**src/rtl/mem_arbiter_rr.sv**
```systemverilog
// mem_arbiter_rr
// Round-robin arbiter that shares one RAM port between NCPU instruction-fetch
// channels and a single data/coherence channel. Instruction channels rotate
// through a registered round-robin pointer. The data channel wins ties, but
// only until it has taken STARVE_LIMIT consecutive grants while a fetch waits.
//
// Ports
//   CLK, RST        clock, synchronous active-high reset
//   ireq/iaddr      per-CPU fetch request and address (CPU i at [i*AW +: AW])
//   iwait/iload     per-CPU wait, broadcast fetch data
//   dren/dwen       data read/write request; daddr/dstore address and data
//   dwait/dload     data wait, read data
//   ramREN/ramWEN   RAM enables; ramaddr/ramstore address and write data
//   ramload         RAM read data
//   ramstate        RAM status, encoded FREE=0 BUSY=1 ACCESS=2 ERROR=3
//   arb_timeout     one-cycle pulse when a stalled grant is abandoned
//
// Build option
//   MEM_ARB_WATCHDOG_EN  enables the WDOG_CYCLES grant watchdog. When it is
//                        not defined, arb_timeout stays 0 and a grant is held
//                        for as long as the RAM stalls.
//
// State table
//   state | meaning
//   IDLE  | no grant, RAM enables low, next owner chosen here
//   GNT_I | fetch granted to owner_q, waiting for ACCESS
//   GNT_D | data channel granted, waiting for ACCESS
module mem_arbiter_rr #(
    parameter int NCPU         = 2,
    parameter int AW           = 32,
    parameter int DW           = 32,
    parameter int STARVE_LIMIT = 4,
    parameter int WDOG_CYCLES  = 64
) (
    input  logic              CLK,
    input  logic              RST,
    input  logic [NCPU-1:0]   ireq,
    input  logic [NCPU*AW-1:0] iaddr,
    output logic [NCPU-1:0]   iwait,
    output logic [DW-1:0]     iload,
    input  logic              dren,
    input  logic              dwen,
    input  logic [AW-1:0]     daddr,
    input  logic [DW-1:0]     dstore,
    output logic              dwait,
    output logic [DW-1:0]     dload,
    output logic              ramREN,
    output logic              ramWEN,
    output logic [AW-1:0]     ramaddr,
    output logic [DW-1:0]     ramstore,
    input  logic [DW-1:0]     ramload,
    input  logic [1:0]        ramstate,
    output logic              arb_timeout
);

    localparam int PW = (NCPU > 1) ? $clog2(NCPU) : 1;
    localparam logic [1:0] RS_ACCESS = 2'd2;
    localparam logic [3:0] DLIM = 4'(STARVE_LIMIT);

    typedef enum logic [1:0] {
        IDLE  = 2'd0,
        GNT_I = 2'd1,
        GNT_D = 2'd2
    } state_t;

    state_t          state_q, state_d;
    logic [PW-1:0]   owner_q, owner_d;
    logic [PW-1:0]   rr_ptr_q, rr_ptr_d;
    logic [3:0]      dcount_q, dcount_d;

    logic [AW-1:0]   iaddr_a [NCPU];
    logic            access;
    logic            wd_expire;
    logic            pick_valid;
    logic [PW-1:0]   pick_idx;
    logic [PW-1:0]   cand;

    assign iload  = ramload;
    assign dload  = ramload;
    assign access = (ramstate == RS_ACCESS);

    for (genvar g = 0; g < NCPU; g++) begin : g_iaddr
        assign iaddr_a[g] = iaddr[g*AW +: AW];
    end

    // First pending CPU strictly after the last completed owner, wrapping.
    always_comb begin
        pick_valid = 1'b0;
        pick_idx   = '0;
        cand       = '0;
        for (int k = 1; k <= NCPU; k++) begin
            cand = PW'((int'(rr_ptr_q) + k) % NCPU);
            if (!pick_valid && ireq[cand]) begin
                pick_valid = 1'b1;
                pick_idx   = cand;
            end
        end
    end

`ifdef MEM_ARB_WATCHDOG_EN
    localparam int WW = $clog2(WDOG_CYCLES + 1);
    logic [WW-1:0] wdog_q, wdog_d;

    // Every grant is entered from IDLE, so holding the counter at zero there
    // is the same as clearing it on grant entry.
    always_comb begin
        wdog_d = wdog_q;
        if (state_q == IDLE) begin
            wdog_d = '0;
        end else if (!access) begin
            wdog_d = wdog_q + 1'b1;
        end
    end

    always_ff @(posedge CLK) begin
        if (RST) begin
            wdog_q <= '0;
        end else begin
            wdog_q <= wdog_d;
        end
    end

    assign wd_expire = (state_q != IDLE) && !access &&
                       (wdog_q == WW'(WDOG_CYCLES - 1));
`else
    assign wd_expire = 1'b0;
`endif

    always_comb begin
        state_d     = state_q;
        owner_d     = owner_q;
        rr_ptr_d    = rr_ptr_q;
        dcount_d    = dcount_q;
        iwait       = '1;
        dwait       = 1'b1;
        ramREN      = 1'b0;
        ramWEN      = 1'b0;
        ramaddr     = '0;
        ramstore    = '0;
        arb_timeout = 1'b0;

        case (state_q)
            IDLE: begin
                if ((dren || dwen) && !(dcount_q == DLIM && |ireq)) begin
                    state_d = GNT_D;
                    // Count only data grants that actually made a fetch wait.
                    if (|ireq) begin
                        dcount_d = (dcount_q == DLIM) ? dcount_q : dcount_q + 4'd1;
                    end else begin
                        dcount_d = '0;
                    end
                end else if (pick_valid) begin
                    state_d = GNT_I;
                    owner_d = pick_idx;
                end
            end

            GNT_I: begin
                ramREN  = 1'b1;
                ramaddr = iaddr_a[owner_q];
                if (access) begin
                    iwait[owner_q] = 1'b0;
                    rr_ptr_d       = owner_q;
                    dcount_d       = '0;
                    state_d        = IDLE;
                end else if (!ireq[owner_q]) begin
                    state_d = IDLE;
                end else if (wd_expire) begin
                    // Abandon the owner but still rotate past it.
                    arb_timeout = 1'b1;
                    rr_ptr_d    = owner_q;
                    state_d     = IDLE;
                end
            end

            GNT_D: begin
                if (dwen) begin
                    ramWEN = 1'b1;
                end else begin
                    ramREN = 1'b1;
                end
                ramaddr  = daddr;
                ramstore = dstore;
                if (access) begin
                    dwait   = 1'b0;
                    state_d = IDLE;
                end else if (!dren && !dwen) begin
                    state_d = IDLE;
                end else if (wd_expire) begin
                    // A stalled data owner hands the next slot to fetches.
                    arb_timeout = 1'b1;
                    dcount_d    = DLIM;
                    state_d     = IDLE;
                end
            end

            default: begin
                state_d = IDLE;
            end
        endcase

        // Reset drops the grant in the same cycle it is asserted.
        if (RST) begin
            iwait       = '1;
            dwait       = 1'b1;
            ramREN      = 1'b0;
            ramWEN      = 1'b0;
            ramaddr     = '0;
            ramstore    = '0;
            arb_timeout = 1'b0;
        end
    end

    always_ff @(posedge CLK) begin
        if (RST) begin
            state_q  <= IDLE;
            owner_q  <= '0;
            rr_ptr_q <= PW'(NCPU - 1);
            dcount_q <= '0;
        end else begin
            state_q  <= state_d;
            owner_q  <= owner_d;
            rr_ptr_q <= rr_ptr_d;
            dcount_q <= dcount_d;
        end
    end

endmodule
```
**config.mk**
```make
export PLATFORM = asap7
export DESIGN_NAME = mem_arbiter_rr
export DESIGN_NICKNAME = d
export VERILOG_FILES = /design/src/rtl/mem_arbiter_rr.sv
export SDC_FILE = /design/constraint.sdc
export NUM_CORES = 1
export LEC_CHECK = 0
export ABC_AREA = 1
export BUFFER_PORTS_ARGS = -buffer_cell BUFx2_ASAP7_75t_R
export CAP_MARGIN = 30
export CORE_UTILIZATION = 25
export CORNER = BC
export CTS_CLUSTER_DIAMETER = 20
export DETAILED_ROUTE_END_ITERATION = 10
export PLACE_DENSITY_LB_ADDON = 0.2
export SLEW_MARGIN = 10
export SYNTH_ARGS = -nofsm -noshare
export SYNTH_HDL_FRONTEND = slang
export SYNTH_SLANG_ARGS = --single-unit
```
**constraint.sdc**
```tcl
# times in ps, capacitances in fF
create_clock -name CLK -period 250 [get_ports CLK]
set_input_delay 37.5 -clock CLK [delete_from_list [all_inputs] [get_ports CLK]]
set_output_delay 37.5 -clock CLK [all_outputs]
set_load 2 [all_outputs]
```
Yosys cells after proc, flatten, opt, wreduce, memory -nomap -nowiden
Index checks and enable logic that the tools add are counted.
{ "op_classes": {"n_reduce_logical": 17, "n_mux": 44, "magnitude_cmp": 5, "eq_ne": 10, "addsub": 3, "bitwise_logic": 3} }
{ "ops": {"columns": ["cell", "n"], "rows": [
  ["$mux 32", 6],
  ["$pmux 32 s2", 1],
  ["$mux 1", 20],
  ["$mux 2", 9],
  ["$mux 4", 4],
  ["$ne 3x3->1 const B", 4],
  ["$pmux 4 s2", 1],
  ["$lt 1x2->1 const B", 3],
  ["$pmux 2 s3", 1],
  ["$reduce_and 3->1", 2],
  ["$logic_and 1x1->1", 5],
  ["$add 4x1->4 const B", 1],
  ["$eq 2x2->1 const B", 2],
  ["$eq 4x3->1 const B", 1],
  ["$logic_not 1->1", 4],
  ["$ne 2x2->1 const B", 2],
  ["$reduce_and 4->1", 1],
  ["$add 1x1->1 const B", 2],
  ["$eq 2x1->1 const B", 1],
  ["$ge 2x2->1 const B", 1],
  ["$logic_not 2->1", 1],
  ["$not 1->2", 1],
  ["$not 2->2", 1],
  ["$pmux 1 s2", 1],
  ["other kinds (7)", 7]
]} }
{ "word_totals": {"wordCells": 86, "inputBits": 168, "ff_bits": 8} }

Longest topological paths before layout
Gate-level depths: netlist (run 1).
{ "logic_depth": {"depth_word": 10, "ltp_mapped": 7, "depth_no_buf": 7} }

Worst setup path before layout (run 1)
No wires, ideal clock.
{ "synth_timing": {"path_kind": "register -> output", "from": "register owner_q", "to": "output ramaddr[25]", "path_buffers": 1, "t_required_ps": 212.5, "path_slack_ps": 79.0, "arrival_time_ps": 133.5, "stages_incl_launch_ff": 5, "path_cell_list": "DFFHQNx1 > INVx2 > BUFx2 > AO21x1 > AO32x1"} }
{ "synth_between": {"elab_chain_cells": 6} }
{ "synth_lines": {"columns": ["element", "line", "source"], "rows": [
  ["start: declaration", "67", "logic [PW-1:0] owner_q, owner_d;"],
  ["start signal: assignment", "222", "owner_q <= owner_d;"],
  ["$not 1->2 (implied by the code)", "160", "ramaddr = iaddr_a[owner_q];"],
  ["$mux 32 (implied by the code) (3 in series)", "160", null],
  ["$pmux 32 s2", "142", "case (state_q)"],
  ["$mux 32", "203", "if (RST) begin"],
  ["end: declaration", "49", "output logic [AW-1:0] ramaddr,"]
]} }
No other way between the ends. The select of a mux whose other input is x is not followed.

Final worst setup path (run 1)
{ "layout_timing": {"from": "register owner_q", "to": "output ramaddr[5]"} }
Same word-level chain as after synthesis.

==> reports/metrics.yaml, run 1 <==
synth_xor_area_share_pct: 0.5604
placed_cells: 501
worst-setup-path-type: "register to output port"
die_x_um: 12.70
die_h_um: 12.70
yosysWarnings: 1
firstDrtPassIters: 4
synth_top_area_cell: "BUFx2"
worstSkewPairLatency_ps: 35
synth_common_cells: "BUFx2 (81), AND2x2 (35), AND3x1 (34), AO21x1 (34), AO32x1 (32)"
syn_nets: 470
async_reset_ff_share_pct: 0
setup_tns_ps: 0
dp_slack_ps: 33.51
cts_max_level: 1
critPathLaunchType: "register"
busiest_layer: "M2"
wl_um: 1061
clock_sinks: 8
fmax_ghz: 4.108
synth-main-ff-cell: "DFFHQNx1"
skew_ps: 0.9519
critical_path.cell_chain: "BUFx6f -> AND2x2 -> AO21x1 -> AO32x1 -> BUFx2"
finalCriticalPeriod_ps: 243.4
ys_types: 27
drv_slew: 0
cp_top_family: "flip-flops"
worst_pin_slew_ps: 69.18
drtIter0Drc: 51
area_growth_pct: 40.34
io_buffers: 204
grt_remaining_overflow: 0
synth_seq_cells: 8
yosysMostFrequentCell: "BUFx2"
ant_nets: 0
synthSimpleGateAreaFrac_pct: 33.32
final_nets: 596
cellLeakagePower_nw: 26.45
syn_avg_cell_area_um2: 0.09477
n_antenna_cell: 0
clockRootBuffer: "BUFx4"
grt_pass1_vias: 3070
cts_buffers: 3
rows: 39
rsz0062_at_grt: "false"
drive_gt1_share_pct: 61.27
core_area_um2: 112.0
post_synth_fa_ha_maj_area_fraction_pct: 0
layout.cells.non_filler: 504
grt_pass1_wl_um: 1575
cp.required_ps: 213
netlist_instances: 302
grtUsagem2_pct: 15.88
dp_hpwl_um: 860.4
finalPower_w: 0.0002869
max_stage_delay_ps: 60
crit_slowest_cell: "DFFHQNx1"
post_cts_resized: 1
worst_hold_path_type: "input port to register"
worstPathMaxFanout: 26
mappedNetlistArea_um2: 28.62
vias: 3315
cts.clk_slew.worst_paths_ps: 10
cts_max_path_buffers: 2
grtUsageTotal_pct: 7.392
viasPerCell: 6.577
worstSetupEndpointType: "output port"
synth_compound_area_share_pct: 31.69
hold_depth: 2
ir_worst_vdd_uv: 1976
place_congestion: 0.5347
ys_seq_area_share_pct: 8.151
fin_crit_sh_pct: 97.37
powerDensity_nw_per_um2: 7143
m4_usage_pct: 3.174
max_cap_violations: 0
initial_core_util_pct: 25.55
post-cts-setup-buffers: 0
synth_comb_area_leader: "simple AND/OR/NAND/NOR gates"
synth_area_leaders: "BUFx2 (21%), AO32x1 (13%), AND2x2 (11%)"
cp.depth: 5
setup_ws_ps: 6.577
arrival_ps: 206
relSlewSlack_pct: 78.38
die_area_um2: 161.3
setup_violations: 0
outcome: "complete, no violations"
use_m3_pct: 12.74
yosys.area.top_type_share_pct: 20.63
drc_errors: 0
ctsHoldBuffers: 0
cts_tree: "done"
finish.utilization_pct: 35.86
post_drt_wl_per_cell_um: 2.105
r2r_cells: 6
crit_buf_inv: 2
grt_start_max_net_pins: 40
hold_violations: 0
ios: 302
## cells by family after synthesis
kind of cell,Yosys count
other,1
XOR/XNOR,1
AO/OA/AOI/OAI,86
AND/OR/NAND/NOR,101
buffers and inverters,105
flip-flops,8
## cell type report
cell class	count	area, µm²
Timing Repair Buffer	210	15.57
Fill cell	598	71.85
Multi-Input combinational cell	188	18.76
Clock buffer	3	0.3062
Inverter	16	0.8748
Sequential cell	8	2.333
Tap cell	78	2.274
Tie cell	1	0.04374
## worst reg2reg max path, stage by stage (launching register included)
cell and delay [ps]:
DFFHQNx1 42, INVx2 11, NOR2x1 11, BUFx3 27, AND3x1 36, AO21x1 12, AND2x2 14
## power by group
group | internal (W) | switching (W) | leakage, nW | total [W]
sequential | 0.0000520 | 0.00000320 | 1.27 | 0.0000552
clock | 0.0000286 | 0.0000173 | 0.228 | 0.0000459
combinational | 0.0000998 | 0.0000861 | 25.0 | 0.000186
total | 0.000180 | 0.000107 | 26.4 | 0.000287
## placed cells by master (no fill, tap or decap), types with 3 or more instances in the layout
master    instances
DFFHQNx1          8
BUFx4             3
BUFx6f            3
NAND3x1           5
AND2x2           35
BUFx3             3
AND3x1           34
NOR2x1           11
AO32x1           32
OAI21x1           9
BUFx2           204
AOI21x1           8
AO21x1           34
INVx1            10
NAND2x1           9
## per-stage QoR
step	area (µm²)	hold WS, ps
final	40.17	23.17
after CTS	40.15	24.43
after global placement	39.83	34.16
after global routing	40.17	24.81
after detailed placement	39.83	34.56
after floorplan	28.62	33.47
## sequential cells by signal (all words and copies together), names as in the netlist
signal and count:
dcount_q 4, owner_q 1, rr_ptr_q 1, state_q 2
## metal layers
metal	vias to the layer above	routed length, µm
M2	1546	340
M5	35	121
M7	-	0
M6	0	9
M3	313	431
M4	179	158
M1	1242	-
## final timing paths
kind              start     endpoint  slack (ps)
max             owner_q   ramaddr[5]           7
min                 RST  dcount_q[3]          23
max reg2reg  state_q[0]   state_q[1]          89
min reg2reg    rr_ptr_q     rr_ptr_q          35
Power figures use the tool's default switching activity.
==> run 2, diff against run 1 <==
--- a/config.mk
+++ b/config.mk
@@ -13,6 +13,7 @@
 export CTS_CLUSTER_DIAMETER = 20
 export DETAILED_ROUTE_END_ITERATION = 10
 export PLACE_DENSITY_LB_ADDON = 0.2
+export SETUP_SLACK_MARGIN = 50.0
 export SLEW_MARGIN = 10
 export SYNTH_ARGS = -nofsm -noshare
 export SYNTH_HDL_FRONTEND = slang
==> run 2 against run 1 <==
  * Wire length increased by 10%
  * Sequential cell count unchanged
  * Sequential power about the same
  * Combinational power increased by 23%
  * Core utilization increased by 5.0 points
  * Critical path depth increased by 1
  * Global-route usage increased by 0.81 points
  * Cell count increased by 6.2%
  * Setup slack improved by 24 ps
  * Critical path type unchanged
  * Critical endpoint is now ramaddr[20]
  * Largest cell class is now non-clock buffers
  * Largest power group unchanged
==> reports/metrics.yaml, run 2 (synthesis results as in run 1) <==
skew_ps: 0.9206  # -0.03126 ps
worst_hold_path_type: "input port to register"
cts_max_path_buffers: 2  # unchanged
finalCriticalPeriod_ps: 219.4  # -23.99 ps
ir_worst_vdd_uv: 2090  # +5.8%
hold_violations: 0  # unchanged
clock_sinks: 8  # unchanged
wirelength_m2_um: 379  # +11%
critPathLaunchType: "register"
drc_errors: 0  # unchanged
n_antenna_cell: 0  # unchanged
io_buffers: 204  # unchanged
nFillCells: 621  # +3.8%
die_area_um2: 161.3  # unchanged
min_from: "RST"
cts_max_level: 1  # unchanged
cts_buffers: 3  # unchanged
worst_pin_slew_ps: 51.16  # -18.02 ps
setup_tns_ps: 0  # unchanged
ant_nets: 0  # unchanged
fin_crit_sh_pct: 87.77  # -9.6 points
dp_hpwl_um: 860.4  # unchanged
worstSkewPairLatency_ps: 35  # about the same
wl_um: 1171  # +10%
r2r_cells: 12  # +6
grt_start_max_net_pins: 37  # -7.5%
firstDrtPassIters: 4  # unchanged
drtIter0Drc: 48  # -5.9%
die_h_um: 12.70  # unchanged
outcome: "complete, no violations"
worst-setup-path-type: "register to output port"
area_growth_pct: 59.75
core_area_um2: 112.0  # unchanged
rr_startpoint: "state_q[0]"
cellLeakagePower_nw: 34.54  # +31%
largest_register: "dcount_q"
max_cap_violations: 0  # unchanged
drv_slew: 0  # unchanged
worstSetupEndpointType: "output port"
dr_wl_m3_um: 498  # +16%
final_nets: 627  # +5.2%
layout_common_cells: "BUFx2 (151), BUFx3 (67), AO21x1 (34), AND3x1 (34), AO32x1 (32)"
fmax_ghz: 4.557  # +11%
m4WireLength_um: 160  # +1.3%
ios: 302  # unchanged
setup_violations: 0  # unchanged
place_congestion: 0.5347  # unchanged
grt_remaining_overflow: 0  # unchanged
viasPerCell: 6.533  # -0.68%
relSlewSlack_pct: 84.01  # +5.6 points
hold_depth: 2  # unchanged
largest_reg_flops: 4  # unchanged
grt_pass1_wl_um: 1722  # +9.3%
cts.clk_slew.worst_paths_ps: 10  # about the same
grt_pass1_vias: 3283  # +6.9%
die_x_um: 12.70  # unchanged
clockRootBuffer: "BUFx4"
rr_endpoint: "dcount_q[1]"
hold_end: "dcount_q[3]"
vias: 3495  # +5.4%
worstPathMaxFanout: 7  # -73%
initial_core_util_pct: 25.55  # unchanged
arrival_ps: 182  # -24 ps
rsz0062_at_grt: "true"
cts_tree: "done"
cp.required_ps: 213  # about the same
drive_gt1_share_pct: 64.77  # +3.5 points
grtUsageTotal_pct: 8.198  # +0.81 points
post_drt_wl_per_cell_um: 2.189  # +4.0%
powerDensity_nw_per_um2: 7189  # +0.64%
finalPower_w: 0.0003287  # +15%
final_common_cell: "BUFx2"
r2r_slack_ps: 50  # -39 ps
reg_top3: "dcount_q (4), state_q (2)"
rows: 39  # unchanged
[run 2: cell count changes in the layout (fill, tap and decap cells not counted), moves of 2 or more]
cell | previous run | this run
BUFx2 | 204 | 151
DFFHQNx2 | 0 | 2
NOR2x2 | 1 | 3
BUFx3 | 3 | 67
NOR2x1 | 11 | 9
BUFx6f | 3 | 19
AND2x4 | 1 | 10
BUFx12f | 0 | 2
BUFx4f | 0 | 2
DFFHQNx1 | 8 | 6
AND2x2 | 35 | 26
[run 2: worst max-delay path by stage]
stage | start | to | cells after the start
final | owner_q | ramaddr[20] | 6
after global routing | owner_q | ramaddr[20] | 6
after CTS | owner_q | ramaddr[4] | 6
after detailed placement | owner_q | ramaddr[5] | 4
after global placement | owner_q | ramaddr[11] | 4
after floorplan | owner_q | ramaddr[25] | 4
[run 2: report_power, final]
part / internal (W) / switching, W / leakage (nW)
sequential: 0.0000523 / 0.00000282 / 1.35
clock: 0.0000286 / 0.0000171 / 0.228
combinational: 0.000131 / 0.0000967 / 33.0
[run 2: stage by stage]
step,setup WS (ps),hold WS (ps),utilization (%),instances,area [µm²]
2_1_floorplan,79.01,33.47,-,302,28.62
3_3_place_gp,35.80,34.16,35.56,501,39.83
3_5_place_dp,33.51,34.56,35.56,501,39.83
4_1_cts,31.63,26.41,39.66,531,44.43
5_1_grt,27.36,27.82,40.82,535,45.72
6_report,30.57,26.12,40.82,535,45.72
[run 2: metal layers]
metal / vias up / GRT usage (%) / part of all wire [%]
M1: 1304 / - / -
M2: 1664 / 17.20 / 32
M3: 315 / 14.89 / 43
M4: 177 / 3.418 / 14
M5: 35 / 4.463 / 10
M6: 0 / 0.8121 / 0.77
M7: - / 0 / 0
[run 2: final cells by class]
class                      count  area (µm²)  area share [%]
timing repair buffer         241       20.40           44.61
clock buffer                   3      0.3062          0.6696
inverter                      16      0.9331           2.041
multi-input combinational    188       19.41           42.44
tie                            1     0.04374         0.09566
tap                           78       2.274           4.974
sequential                     8       2.362           5.166
[run 2: repair_timing]
action	CTS	global route
endpoints found under the hold margin	0	0
setup buffers	14	4
gates cloned	13	0
pin swaps	1	30
hold buffers	0	0
gates resized for setup	86	35
endpoints found under the setup margin	69	69
[run 2: worst max-delay path, stage by stage, from the launching register on]
cell and delay, ps:
DFFHQNx2 41, BUFx6f 20, BUFx6f 17, AND2x2 15, AO21x1 15, AO32x1 22, BUFx3 15
==> run 3, diff against run 2 <==
==> constraint.sdc (replaced) <==
# times in ps, capacitances in fF
create_clock -name CLK -period 183 [get_ports CLK]
set_input_delay 27.45 -clock CLK [delete_from_list [all_inputs] [get_ports CLK]]
set_output_delay 27.45 -clock CLK [all_outputs]
set_load 2 [all_outputs]
==> run 3 against run 2 <==
  * The run now ends with negative setup slack unresolved
  * Cell count up 1.1%
  * Critical path type unchanged
  * Largest power group unchanged
  * First-iteration DRC count rose by 50%
  * Clock power is 61% higher
==> reports/metrics.yaml, run 3 (synthesis results as in run 1) <==
setup_tns_ps: -1387  # -1387 ps
grt_pass1_vias: 3314  # +0.94%
n_antenna_cell: 0  # unchanged
cts_max_level: 1  # unchanged
worst_pin_slew_ps: 57.24  # +6.076 ps
place_area_um2: 43.38  # +8.9%
cellLeakagePower_nw: 39.34  # +14%
multiInputGateArea_um2: 22.57  # +16%
relSlewSlack_pct: 82.11  # -1.9 points
clockRootBuffer: "BUFx4"
drive_gt1_share_pct: 71.71  # +6.9 points
largest_reg_flops: 4  # unchanged
setup_ws_ps: -24.67  # -55.24 ps
ios: 302  # unchanged
grt_remaining_overflow: 0  # unchanged
worstSkewPairLatency_ps: 35  # about the same
firstDrtPassIters: 4  # unchanged
hold_depth: 4  # +2
grt_pass1_wl_um: 1719  # -0.17%
place_congestion: 0.5483  # +2.5%
cts_buffers: 3  # unchanged
post_drt_wl_per_cell_um: 2.174  # -0.69%
die_h_um: 12.70  # unchanged
final_common_cell: "BUFx2"
largest_register: "dcount_q"
nFillCells: 563  # -9.3%
rsz0062_at_grt: "true"
critPathLaunchType: "register"
cts_max_path_buffers: 2  # unchanged
ir_worst_vdd_uv: 2497  # +19%
worstSetupEndpointType: "output port"
final_nets: 632  # +0.80%
grtUsageTotal_pct: 8.116  # -0.082 points
initial_core_util_pct: 25.55  # unchanged
ctsHoldBuffers: 0  # unchanged
drtIter0Drc: 72  # +50%
io_buffers: 204  # unchanged
ant_nets: 0  # unchanged
fmax_ghz: 4.815
drc_errors: 0  # unchanged
seq_area_um2: 2.377  # +0.62%
die_area_um2: 161.3  # unchanged
violations: "negative setup slack"
hold_violations: 0  # unchanged
grt_start_max_net_pins: 28  # -24%
worstPathMaxFanout: 15  # +8
worst_hold_path_type: "input port to register"
layout_common_cells: "BUFx2 (137), BUFx3 (63), BUFx6f (39), AO21x1 (34), AND2x2 (33)"
wl_um: 1176  # +0.43%
finalCriticalPeriod_ps: 207.7
core_area_um2: 112.0  # unchanged
max_cap_violations: 0  # unchanged
vias: 3458  # -1.1%
cts.clk_slew.worst_paths_ps: 11  # about the same
rows: 39  # unchanged
reg_top3: "dcount_q (4), state_q (2)"
setup_violations: 69  # +69
powerDensity_nw_per_um2: 9832  # +37%
fin_crit_sh_pct: 113.5
cp.required_ps: 156  # -57 ps
area_growth_pct: 76.61
die_x_um: 12.70  # unchanged
worst-setup-path-type: "register to output port"
r2r_cells: 9  # -3
outcome: "finished, violations left"
dp_hpwl_um: 872.6  # +1.4%
skew_ps: 0.7679  # -0.1527 ps
final_area_um2: 50.55  # +11%
viasPerCell: 6.392  # -2.2%
cts_tree: "done"
arrival_ps: 180  # -2 ps
clock_sinks: 8  # unchanged
drv_slew: 0  # unchanged
[run 3: final timing paths]
kind              startpoint     endpoint  slack (ps)
hold / removal       ireq[1]      owner_q          23
hold reg to reg     rr_ptr_q     rr_ptr_q          35
setup / recovery     owner_q   ramaddr[3]         -25
setup reg to reg  state_q[0]  dcount_q[2]          14
[run 3: what timing repair did]
action | 4_1_cts | 5_1_grt
setup endpoints to repair | 77 | 77
cloned | 7 | 2
pin swaps | 26 | 19
setup buffers | 13 | 8
resized for setup | 109 | 46
[run 3: through the flow]
stage / instances / worst slack [ps] / power (W) / hold slack (ps) / utilization (%)
after floorplan: 302 / 27.76 / 0.0003011 / 33.47 / -
after global placement: 507 / 2.958 / 0.0003558 / 34.59 / 38.72
after detailed placement: 507 / 2.408 / 0.0003561 / 34.96 / 38.72
after CTS: 531 / -23.42 / 0.0004743 / 25.04 / 43.10
after global routing: 541 / -29.65 / 0.0005115 / 23.62 / 45.13
final: 541 / -24.67 / 0.0004970 / 22.53 / 45.13
[run 3: layout make-up]
| cell class | count | share of cell area [%] |
|---|---|---|
| Timing Repair Buffer | 242 | 43.55 |
| Tap cell | 78 | 4.500 |
| Clock buffer | 4 | 0.7499 |
| Inverter | 16 | 1.759 |
| Sequential cell | 8 | 4.701 |
| Multi-Input combinational cell | 192 | 44.65 |
| Tie cell | 1 | 0.08653 |
[run 3: power by group]
| part | internal [W] | leakage (nW) | switching, W |
|---|---|---|---|
| Clock | 0.0000460 | 0.272 | 0.0000278 |
| Combinational | 0.000202 | 37.7 | 0.000146 |
| Sequential | 0.0000713 | 1.40 | 0.00000432 |
| Total | 0.000319 | 39.3 | 0.000178 |
[run 3: worst max-delay path, stage by stage (launching register included)]
cell and delay, ps:
DFFHQNx2 52, BUFx6f 22, AND2x2 17, AO21x1 15
AO32x1 23, BUFx3 15
[run 3: routing by layer]
layer | wire (µm) | track usage [%] | vias up
M2 | 402 | 16.42 | 1633
M4 | 209 | 5.640 | 142
M3 | 479 | 14.41 | 332
M6 | 7 | 0.6574 | 0
M1 | - | - | 1318
M5 | 78 | 3.328 | 33
M7 | 0 | 0 | -
